`src/rtl/cpu_boot_ctrl_pkg.sv`:
```
// Shared types and constants for the CPU boot/load sequencer.
// Optional NOP fill of unused instruction memory: define BOOT_CTRL_NOP_FILL_EN.
package boot_ctrl_pkg;

  localparam int unsigned RUN_W    = 16;
  localparam logic [31:0] NOP_WORD = 32'h0000_0000;

  typedef enum logic [2:0] {
    ST_IDLE,
    ST_LOAD,
`ifdef BOOT_CTRL_NOP_FILL_EN
    ST_FILL,
`endif
    ST_HOLD,
    ST_RUN,
    ST_DONE
  } state_t;

endpackage

```
`src/rtl/cpu_boot_ctrl_counter.sv`:
```
// Loadable down counter with zero flag; one instance is reused for the
// reset-hold interval and the run interval.
module boot_down_counter
  import boot_ctrl_pkg::*;
#(
  parameter int unsigned W = RUN_W
) (
  input  logic         clk,
  input  logic         Reset,
  input  logic         i_load,
  input  logic [W-1:0] i_load_val,
  input  logic         i_dec,
  output logic         o_zero
);

  logic [W-1:0] r_count;

  always_ff @(posedge clk or posedge Reset) begin
    if (Reset) begin
      r_count <= '0;
    end else if (i_load) begin
      r_count <= i_load_val;
    end else if (i_dec && (r_count != '0)) begin
      r_count <= r_count - W'(1);
    end
  end

  assign o_zero = (r_count == '0);

endmodule

```
`src/rtl/cpu_boot_ctrl.sv`:
```
// Program-load and run sequencer for the pipelined CPU: streams words into
// instruction memory, holds CPU reset, runs for a latched cycle count, parks.
// Optional NOP fill of the memory tail after a short load: BOOT_CTRL_NOP_FILL_EN.
module cpu_boot_ctrl
  import boot_ctrl_pkg::*;
#(
  parameter int unsigned ADDR_W   = 6,
  parameter int unsigned RST_HOLD = 2
) (
  input  logic              clk,
  input  logic              Reset,
  input  logic              load_start,
  input  logic [RUN_W-1:0]  run_cycles,
  input  logic              instr_valid,
  input  logic [31:0]       instr_data,
  input  logic              instr_last,
  output logic              instr_ready,
  output logic              imem_we,
  output logic [ADDR_W-1:0] imem_addr,
  output logic [31:0]       imem_wdata,
  output logic              cpu_rst,
  output logic              busy,
  output logic              done,
  output logic [ADDR_W:0]   word_count
);

  localparam logic [ADDR_W-1:0] LAST_ADDR = '1;
  localparam logic [RUN_W-1:0]  HOLD_LOAD = RUN_W'(RST_HOLD - 1);

  state_t r_state, w_next;

  logic [ADDR_W-1:0] r_ptr;
  logic [ADDR_W:0]   r_word_count;
  logic [RUN_W-1:0]  r_run_cycles;
  logic              r_instr_ready, r_imem_we, r_cpu_rst, r_busy, r_done;
  logic [ADDR_W-1:0] r_imem_addr;
  logic [31:0]       r_imem_wdata;

  logic              w_accept, w_final, w_start;
  logic              w_we;
  logic [31:0]       w_wdata;
  logic              w_cnt_load, w_cnt_dec, w_cnt_zero;
  logic [RUN_W-1:0]  w_cnt_val;

  assign w_accept = instr_valid && r_instr_ready;
  assign w_final  = w_accept && (instr_last || (r_ptr == LAST_ADDR));
  assign w_start  = load_start && ((r_state == ST_IDLE) || (r_state == ST_DONE));

  always_ff @(posedge clk or posedge Reset) begin
    if (Reset) r_state <= ST_IDLE;
    else       r_state <= w_next;
  end

  always_comb begin
    w_next = r_state;
    case (r_state)
      ST_IDLE, ST_DONE: if (load_start) w_next = ST_LOAD;
      ST_LOAD: begin
        if (w_final) begin
`ifdef BOOT_CTRL_NOP_FILL_EN
          // an overflow stop has no tail left to fill
          w_next = (r_ptr == LAST_ADDR) ? ST_HOLD : ST_FILL;
`else
          w_next = ST_HOLD;
`endif
        end
      end
`ifdef BOOT_CTRL_NOP_FILL_EN
      ST_FILL: if (r_ptr == LAST_ADDR) w_next = ST_HOLD;
`endif
      ST_HOLD: if (w_cnt_zero) w_next = (r_run_cycles == '0) ? ST_DONE : ST_RUN;
      ST_RUN:  if (w_cnt_zero) w_next = ST_DONE;
      default: w_next = ST_IDLE;
    endcase
  end

  always_comb begin
    w_we    = w_accept;
    w_wdata = instr_data;
`ifdef BOOT_CTRL_NOP_FILL_EN
    if (r_state == ST_FILL) begin
      w_we    = 1'b1;
      w_wdata = NOP_WORD;
    end
`endif
    // counter holds (cycles-1) so the zero flag marks the interval's last cycle
    w_cnt_load = ((w_next == ST_HOLD) && (r_state != ST_HOLD)) ||
                 ((r_state == ST_HOLD) && (w_next == ST_RUN));
    w_cnt_val  = (r_state == ST_HOLD) ? (r_run_cycles - RUN_W'(1)) : HOLD_LOAD;
    w_cnt_dec  = (r_state == ST_HOLD) || (r_state == ST_RUN);
  end

  boot_down_counter #(
    .W (RUN_W)
  ) u_cnt (
    .clk        (clk),
    .Reset      (Reset),
    .i_load     (w_cnt_load),
    .i_load_val (w_cnt_val),
    .i_dec      (w_cnt_dec),
    .o_zero     (w_cnt_zero)
  );

  always_ff @(posedge clk or posedge Reset) begin
    if (Reset) begin
      r_instr_ready <= 1'b0;
      r_imem_we     <= 1'b0;
      r_imem_addr   <= '0;
      r_imem_wdata  <= '0;
      r_cpu_rst     <= 1'b1;
      r_busy        <= 1'b0;
      r_done        <= 1'b0;
      r_ptr         <= '0;
      r_word_count  <= '0;
      r_run_cycles  <= '0;
    end else begin
      r_instr_ready <= (w_next == ST_LOAD);
      r_cpu_rst     <= (w_next != ST_RUN);
      r_busy        <= !((w_next == ST_IDLE) || (w_next == ST_DONE));
      r_done        <= (w_next == ST_DONE);
      r_imem_we     <= w_we;
      if (w_we) begin
        r_imem_addr  <= r_ptr;
        r_imem_wdata <= w_wdata;
      end
      if (w_start) begin
        r_ptr        <= '0;
        r_word_count <= '0;
        r_run_cycles <= run_cycles;
      end else begin
        if (w_we)     r_ptr        <= r_ptr + 1'b1;
        if (w_accept) r_word_count <= r_word_count + 1'b1;
      end
    end
  end

  assign instr_ready = r_instr_ready;
  assign imem_we     = r_imem_we;
  assign imem_addr   = r_imem_addr;
  assign imem_wdata  = r_imem_wdata;
  assign cpu_rst     = r_cpu_rst;
  assign busy        = r_busy;
  assign done        = r_done;
  assign word_count  = r_word_count;

endmodule

```
`config.mk`:
```
export PLATFORM = ihp-sg13g2
export DESIGN_NAME = cpu_boot_ctrl
export DESIGN_NICKNAME = d
export VERILOG_FILES = /design/src/rtl/cpu_boot_ctrl_pkg.sv /design/src/rtl/cpu_boot_ctrl_counter.sv /design/src/rtl/cpu_boot_ctrl.sv
export SDC_FILE = /design/constraint.sdc
export NUM_CORES = 1
export LEC_CHECK = 0
export BUFFER_PORTS_ARGS = -buffer_cell sg13g2_buf_1
export CAP_MARGIN = 20
export CORE_MARGIN = 20
export CORE_UTILIZATION = 60
export CTS_BUF_LIST = sg13g2_buf_8
export CTS_CLUSTER_SIZE = 8
export DETAILED_ROUTE_END_ITERATION = 10
export PLACE_DENSITY = 0.93
export SLEW_MARGIN = 10
export SYNTH_ARGS = -nofsm -noshare
export SYNTH_HDL_FRONTEND = slang
export SYNTH_HIERARCHICAL = 1
export SYNTH_SLANG_ARGS = --single-unit
```
`constraint.sdc`:
```
create_clock -name clk -period 3 [get_ports clk]
set_input_delay 0.3 -clock clk [delete_from_list [all_inputs] [get_ports clk]]
set_output_delay 0.3 -clock clk [all_outputs]
set_load 0.02 [all_outputs]
```
# --- Word-level counts from Yosys, hierarchy flattened ---
# Index checks and enable logic that the tools add are counted.
classes:
  n_eq_ne: 11
  n_reduce_logical: 20
  add_sub_neg: 4
  mux: 13
ops:
  columns: ["cell", "n"]
  rows:
  - ["two-way mux 16 bit", 3]
  - ["logical NOT 16 bit", 2]
  - ["subtractor 16 x 1 -> 16 bit (second input constant)", 2]
  - ["nonzero test 16 bit", 1]
  - ["two-way mux 3 bit", 5]
  - ["two-way mux 7 bit", 2]
  - ["equality test 3 x 2 -> 1 bit (second input constant)", 4]
  - ["two-way mux 6 bit", 2]
  - ["one-hot mux 3 bit (4 select lines)", 1]
  - ["adder 7 x 1 -> 7 bit (second input constant)", 1]
  - ["adder 6 x 1 -> 6 bit (second input constant)", 1]
  - ["equality test 3 x 1 -> 1 bit (second input constant)", 2]
  - ["equality test 3 bit (second input constant)", 2]
  - ["equality test 6 bit (second input constant)", 1]
  - ["logical AND 1 bit", 6]
  - ["logical NOT 3 bit", 2]
  - ["!= test 3 x 2 -> 1 bit (second input constant)", 2]
  - ["logical OR 1 bit", 5]
  - ["nonzero test 2 bit", 2]
  - ["OR reduction 2 bit", 1]
  - ["logical NOT 1 bit", 1]
totals:
  elab_cells: 60
  ff_bits: 91
  inputBits: 53
  out_inout_bits: 50

# --- Depth between registers and ports, before layout ---
# Gate-level depths: netlist of run 1.
logic_depth:
  ltp_word: 9
  mapped_depth: 10

# --- Hierarchy ---
# Netlist of run 1, hierarchy kept.
modules_own_cells:
  columns: ["module", "instances", "area_per_inst_um2", "cells_per_inst"]
  rows:
  - ["cpu_boot_ctrl", 1, 5894.9, 262]
  - ["boot_down_counter", 1, 1716.4, 106]

# --- Worst setup path after synthesis of run 1 ---
# OpenSTA, ideal clock, no wires.
synth_timing:
  path_type: "reg2reg"
  startpoint: "register u_cnt.r_count[10]"
  endpoint: "register u_cnt.r_count[6]"
  period_less_slack_ps: 1628
  path_stages_with_launch: 10
  n_path_buf: 3
  setup_slack_ps: 1372
  required_ps: 2868
  arrival_ps: 1496
  setup_ps: 132
  cell_sequence: "dfrbpq_1 -> or3_2 -> or4_1 -> buf_4 -> nor2_1 -> nand2_1 -> o21ai_1 -> buf_1 -> buf_1 -> a22oi_1"
synth_between:
  elab_chain_cells: 7
synth_lines:
  columns: ["item", "line_no", "source"]
  rows:
  - ["from (decl)", "cpu_boot_ctrl_counter.sv:16", "logic [W-1:0] r_count;"]
  - ["from (signal assigned)", "cpu_boot_ctrl_counter.sv:22", "r_count <= i_load_val;"]
  - ["from (signal assigned)", "cpu_boot_ctrl_counter.sv:24", "r_count <= r_count - W'(1);"]
  - ["logical NOT 16 bit *", "cpu_boot_ctrl_counter.sv:28", "assign o_zero = (r_count == '0);"]
  - ["net w_cnt_zero", "cpu_boot_ctrl.sv:42", "logic w_cnt_load, w_cnt_dec, w_cnt_zero;"]
  - ["two-way mux 3 bit (on tied branches)", "cpu_boot_ctrl.sv:72, cpu_boot_ctrl.sv:71", null]
  - ["one-hot mux 3 bit (4 select lines) *", "cpu_boot_ctrl.sv:56", "case (r_state)"]
  - ["equality test 3 x 2 -> 1 bit (on tied branches)", "cpu_boot_ctrl.sv:87, cpu_boot_ctrl.sv:88", null]
  - ["logical AND 1 bit (on tied branches)", "cpu_boot_ctrl.sv:87, cpu_boot_ctrl.sv:88", null]
  - ["logical OR 1 bit *", "cpu_boot_ctrl.sv:87", "w_cnt_load = ((w_next == ST_HOLD) && (r_state != ST_HOLD)) ||"]
  - ["net w_cnt_load", "cpu_boot_ctrl.sv:42", null]
  - ["two-way mux 16 bit / nonzero test 2 bit (equally long branches)", null, null]
# Mark *: on every way through the listed nets, which the timed path passes. The rest lies on a longest branch.
# A chain may end at the register's enable or synchronous reset.

# --- Worst setup path after layout of run 1 ---
layout_timing:
  startpoint: "register u_cnt.r_count[0]"
  endpoint: "register u_cnt.r_count[2]"
# Same word-level chain as after synthesis.

==> metrics, run 1 <==
status complete, but fails checks; violated checks max-fanout violations; Core ar. approximately 12000 um^2; Least-Margin Pin Slew 372.4 ps; Post-DP Area 8437 um^2; CP required 3090 ps; initial antenna violation count 0; GR Layer Usage Metal2 21.31%; Max Clk Rate 433.1 MHz; relative slew slack a little under nine tenths; Worst Path Max Fanout 8; Main synth FF type dfrbpq_1; cell with the most instances after synthesis dfrbpq_1; hold path cells 3; largest vdd supply drop 4.146 mV; worst path bufs/invs 2; register area share after synthesis just under 60%; Layout Skew about 5.7 ps; gr usage total 8.110%; final hold vios 0; leakage 272.8 nW; post-synthesis register bit count 90; HP Class in -> reg; Layout area overhead 16.54%; critical-path cell list nor4_2 > nand4_1 > nor2_1 > nand2_1 > o21ai_1 > buf_1 > buf_1 > mux2_1 > o21ai_1; CP Launch Type flop; Worst R2R End u_cnt/r_count[2]$_DFFE_PP0P_; Synthesized Nets 421; XOR/XNOR Fraction of Synth Area around 5.3%; Worst EP arrival 2400 ps; Max clock buf depth 2; Final Critical Period 2309 ps; ANT cells 0; synth warn 4; Hold Crit Endpoint r_run_cycles[10]$_DFFE_PP0P_; final instance area ~9000 um^2; unrepaired setup endpoints after global routing false; Resize count post-CTS 0; delay-heaviest family, CP simple AND/OR/NAND/NOR gates; post-synthesis cell count ~370; Cell variety after synth 35; post-synthesis mux area share 13.61%; gr busiest metal Metal2; DIE AREA 23300 um^2; WL final between 10000 and 15000 um; CP max-delay cell nand4_1; TNS Setup 0 ps; r2r setup slk approximately 690 ps; Max Cap Violations 0; Commonest cells post-synth dfrbpq_1, mux2_1, nor2_1, o21ai_1, nand2_1; largest cells by area after synthesis dfrbpq_1, mux2_1, o21ai_1; Tcrit/Tclk final 76.96%; TAP cells 0; fraction of layout cells with a size suffix above 1 approximately 5.7%; Post-DP HPWL 10880 um; mapped cell area 7611 um^2; Fill cells 516; Yosys top cell by area dfrbpq_1; number of port buffers a little over 100; clock latency on the worst-skew pair 230 ps; H-tree Lvls 4; largest family of logic cells by synthesized area simple AND/OR/NAND/NOR gates; global-route wire length before repair 21480 um; TritonCTS buffer count 17; largest net degree at the start of global routing 17; area fraction in and, or, nand and nor cells after synthesis 14.83%; Synth Area per Inst 20.68 um^2; setup ws final between 600 and 700 ps; Clock Tree Root buf_8; CTS Sinks 90; pwr dens 472.9 nW/um^2; grt total ovfl 0; # nets final 557; DR vias/cell 6.026; DR DRC count 0; drt wl/cell around 27 um; initial core utilization between 60% and 70%; Crit Reg-Reg Startpoint u_cnt/r_count[0]$_DFFE_PP0P_; compound-cell area share of the yosys netlist 5.791%; share of the synthesized area in the top cell type between 50% and 60%; DR iter-0 viols 129; Die Span Y 152.6 um; routability cong. 0.5546; max-slew violation count 0; CTS tree done; GR Util Metal3 12.10%; Chip Width 152.6 um; CTS Hold Buffers Added 0; Pwr Total 4.195 mW; Setup violations, final 0; number of setup buffers added after CTS 0; I/O pin count 103; num rows 29; Crit Path Category reg -> reg; CP endpoint kind flop; HP Start run_cycles[10]; CP peak stage delay roughly 390 ps; DR pass1 iterations 4; max-fanout violation count 1; ANT nets after route 0; vias in the first global route 3230; Metal4 usage less than 1%; CTS clk-pin slew, worst paths ~30 ps; vias post-DR 3061; Setup WS pre-CTS 774.6 ps; worst-case reg-to-reg path depth 9
worst reg2reg max path, stage by stage, from the launching register on:
cell	delay, ps
dfrbpq_1	210
nor4_2	240
nand4_1	390
nor2_1	320
nand2_1	160
o21ai_1	240
buf_1	210
buf_1	180
mux2_1	200
o21ai_1	40
worst max path at each step:
stage | from | end | slack (ps) | cells after the start
2_1_floorplan | Reset | busy$_DFF_PP0_ | 1200 | 1
3_5_place_dp | u_cnt/r_count[0]$_DFFE_PP0P_ | u_cnt/r_count[2]$_DFFE_PP0P_ | 770 | 9
4_1_cts | u_cnt/r_count[0]$_DFFE_PP0P_ | u_cnt/r_count[2]$_DFFE_PP0P_ | 730 | 9
6_report | u_cnt/r_count[0]$_DFFE_PP0P_ | u_cnt/r_count[2]$_DFFE_PP0P_ | 690 | 9
3_3_place_gp | u_cnt/r_count[0]$_DFFE_PP0P_ | u_cnt/r_count[2]$_DFFE_PP0P_ | 940 | 9
5_1_grt | u_cnt/r_count[0]$_DFFE_PP0P_ | u_cnt/r_count[2]$_DFFE_PP0P_ | 510 | 9
metal layers:
layer	part of all wire (%)	vias up	routed length, um
Metal1	-	1634	-
Metal5	0.47	-	64
Metal2	56	1366	7721
Metal3	41	56	5693
Metal4	1.9	5	266
cell type report:
class / instances / area, um^2 / share of cell area [%]
Timing Repair Buffer: 131 / 950.7 / 10.72
Multi-Input combinational cell: 252 / 3012 / 33.95
Clock buffer: 17 / 401.0 / 4.520
Sequential cell: 90 / 4409 / 49.70
Clock inverter: 6 / 32.66 / 0.3682
Inverter: 12 / 65.32 / 0.7363
state kept, by name, indices dropped and copies added, names as in the netlist:
| register | cells |
|---|---|
| imem_we | 1 |
| u_cnt/r_count | 16 |
| r_ptr | 6 |
| r_state | 2 |
| instr_ready | 1 |
| imem_addr | 6 |
| r_run_cycles | 16 |
| done | 1 |
| busy | 1 |
| word_count | 7 |
| imem_wdata | 32 |
| cpu_rst | 1 |
stage by stage:
| step | hold WS, ps | cells | utilization, % |
|---|---|---|---|
| final | 230.0 | 508 | 72.05 |
| after global routing | 227.3 | 508 | 72.05 |
| after CTS | 216.1 | 508 | 72.05 |
| after detailed placement | 293.8 | 485 | 68.52 |
| after global placement | 288.2 | 485 | 68.52 |
| after floorplan | 289.4 | 368 | - |
power breakdown:
group          switching [mW]  internal (mW)
Sequential              0.234           2.27
Clock                   0.293          0.418
Combinational           0.531          0.446
Total                    1.06           3.14
layout by cell type (no fill, tap or decap), drive strengths merged, types with 6 or more instances in the layout:
master | Yosys | final
dfrbpq | 90 | 90
a21oi | 10 | 10
o21ai | 32 | 32
mux2 | 57 | 57
nand3 | 8 | 8
nor4 | 8 | 8
inv | 12 | 18
nor2 | 32 | 32
xnor2 | 11 | 11
xor2 | 17 | 17
nand4 | 7 | 7
buf | 14 | 148
nand2b | 6 | 6
nand2 | 26 | 26
or2 | 8 | 8
kinds of logic (layout without fill, tap and decap cells):
group,count (synthesis),in the layout
buffers and inverters,26,166
flip-flops,90,90
AND/OR/NAND/NOR,120,120
XOR/XNOR,28,28
AO/OA/AOI/OAI,47,47
multiplexers,57,57
Power figures use the tool's default switching activity.
==> inputs of run 2 (changes only) <==
ABC_AREA = 1   (was default)
CORE_UTILIZATION = 50   (was 60)
PLACE_DENSITY = 0.83   (was 0.93)
clock period = 1.8 ns   (was 3 ns; I/O delays follow)
==> metrics, run 2 <==
status complete, but fails checks; violated checks max-fanout violations, negative setup slack; Layout Skew 4.711 ps; ANT nets after route 0; Crit Reg-Reg Startpoint u_cnt/r_count[0]$_DFFE_PP0P_; DR pass1 iterations 4; global-route wire length before repair 24360 um; DR vias/cell 5.658; num rows 32; largest cells by area after synthesis dfrbpq_1, mux2_1, nand2_1; largest vdd supply drop 9.281 mV; initial antenna violation count 0; CTS tree done; ANT cells 0; initial core utilization around half; # nets final 702; CTS Hold Buffers Added 0; TAP cells 0; routability cong. just over 0.5; Post-DP HPWL 12330 um; cell with the most instances after synthesis dfrbpq_1; CTS clk-pin slew, worst paths 30 ps; post-synthesis register bit count 90; Synthesized Nets a little over 500; Chip Width roughly 160 um; Die Span Y 164.6 um; HP Class in -> reg; Tcrit/Tclk final 109.1%; Main synth FF type dfrbpq_1; hold path cells 3; Synth Area per Inst 16.88 um^2; share of the synthesized area in the top cell type 56.79%; final hold vios 0; DIE AREA 27100 um^2; Max Clk Rate 509.2 MHz; Pwr Total approximately 7.7 mW; mapped cell area between 7000 and 8000 um^2; CTS Sinks 90; post-synthesis cell count 460; Final Critical Period 1964 ps; worst-case reg-to-reg path depth 19; Worst EP arrival ~2100 ps; H-tree Lvls 4; unrepaired setup endpoints after global routing true; DR iter-0 viols 236; Layout area overhead 23.37%; gr usage total between 7 and 8%; CP required 1910 ps; number of port buffers 102; max-fanout violation count 1; drt wl/cell 23.69 um; WL final 15470 um; setup ws final -163.9 ps; Yosys top cell by area dfrbpq_1; Worst Setup SP u_cnt/r_count[0]$_DFFE_PP0P_; DR DRC count 0; clock latency on the worst-skew pair 220 ps; Worst Path Max Fanout 8; register area share after synthesis 56.79%; most frequent cells in the layout buf_1, dfrbpq_1, nand2_1; fraction of layout cells with a size suffix above 1 9.342%; vias in the first global route 3704; relative slew slack 89.31%; max reg flops 32; vias post-DR 3695; max-slew violation count 0; final core utilization 63.69%; CP endpoint kind flop; Max clock buf depth 2; TritonCTS buffer count 17; Commonest cells post-synth dfrbpq_1, nand2_1, inv_1; HP Start run_cycles[14]; I/O pin count 103; Clock Tree Root buf_8; synth warn 4; CP Launch Type flop; grt total ovfl 0; Cell variety after synth 26; leakage 402.0 nW; Crit Path Category reg -> reg; Core ar. 15040 um^2; Setup violations, final 18; largest net degree at the start of global routing 17; commonest non-fill, non-tap cell in the layout buf_1; Max Cap Violations 0; pwr dens roughly 800 nW/um^2; Least-Margin Pin Slew between 200 and 300 ps
[run 2: cells by family after synthesis]
logic type | synth area share [%]
AND/OR/NAND/NOR | 19.91
flip-flops | 56.79
buffers and inverters | 6.333
AO/OA/AOI/OAI | 7.175
multiplexers | 9.605
XOR/XNOR | 0.1870
[run 2: through the flow]
step | cells | hold slack [ps] | setup slack (ps) | TNS (ps) | cell area [um^2]
2_1_floorplan | 460 | 275.9 | -159.6 | -2297 | 7826
3_3_place_gp | 612 | 275.8 | 3.803 | 0 | 8932
3_5_place_dp | 612 | 283.2 | -81.65 | -853.0 | 8932
4_1_cts | 646 | 119.2 | -43.44 | -316.9 | 9489
5_1_grt | 653 | 125.9 | -331.4 | -5204 | 9578
6_report | 653 | 130.0 | -163.9 | -2124 | 9578
[run 2: worst paths after layout]
kind,end,slack (ps)
min,r_run_cycles[14]$_DFFE_PP0P_,130
max in group asynchronous,imem_wdata[27]$_DFFE_PP0P_,930
min in group asynchronous,u_cnt/r_count[15]$_DFFE_PP0P_,280
max,u_cnt/r_count[10]$_DFFE_PP0P_,-160
max reg2reg,u_cnt/r_count[10]$_DFFE_PP0P_,-160
min reg2reg,word_count[6]$_DFFE_PP0P_,290
[run 2: routing by layer]
| layer | wire length, um | GRT usage (%) | share of wire, % | vias up |
|---|---|---|---|---|
| Metal5 | 0 | 0 | 0 | - |
| Metal4 | 588 | 0.2379 | 3.8 | 0 |
| Metal3 | 5778 | 10.84 | 37 | 104 |
| Metal2 | 9100 | 22.06 | 59 | 1646 |
| Metal1 | - | - | - | 1945 |
[run 2: final cells by class]
| cell class | instances | area (um^2) |
|---|---|---|
| fillers | 744 | 5460 |
| flip-flops and latches | 90 | 4413 |
| multi-input cells | 287 | 2892 |
| repair buffers | 186 | 1466 |
| clock buffers | 17 | 401.0 |
| inverters | 67 | 373.8 |
| clock inverters | 6 | 32.66 |
[run 2: critical path, stage by stage (launching register included)]
cell and delay, ps:
dfrbpq_2 190, nor2_2 70, nand3_1 110, nor3_2 100, nand3_1 130, nor3_2 100, nand3_1 120, nor3_2 100
nand3_1 100, inv_1 70, nand2_2 70, inv_2 40, nand3_1 140, nand2_2 100, buf_2 100, buf_8 80
a21oi_2 30, a21oi_2 60, nand2b_1 80, nand2_1 50
[run 2: power breakdown]
group          internal [mW]  total (mW)  switching [mW]
Sequential              3.86        4.18           0.318
Clock                  0.697        1.19           0.489
Combinational          0.993        2.30            1.31
Total                   5.55        7.67            2.12
[run 2: what timing repair did]
| action | in CTS | in global routing |
|---|---|---|
| gates resized for setup | 6 | 10 |
| pin swaps | 3 | 8 |
| setup endpoints to repair | 15 | 18 |
| setup buffers | 11 | 8 |
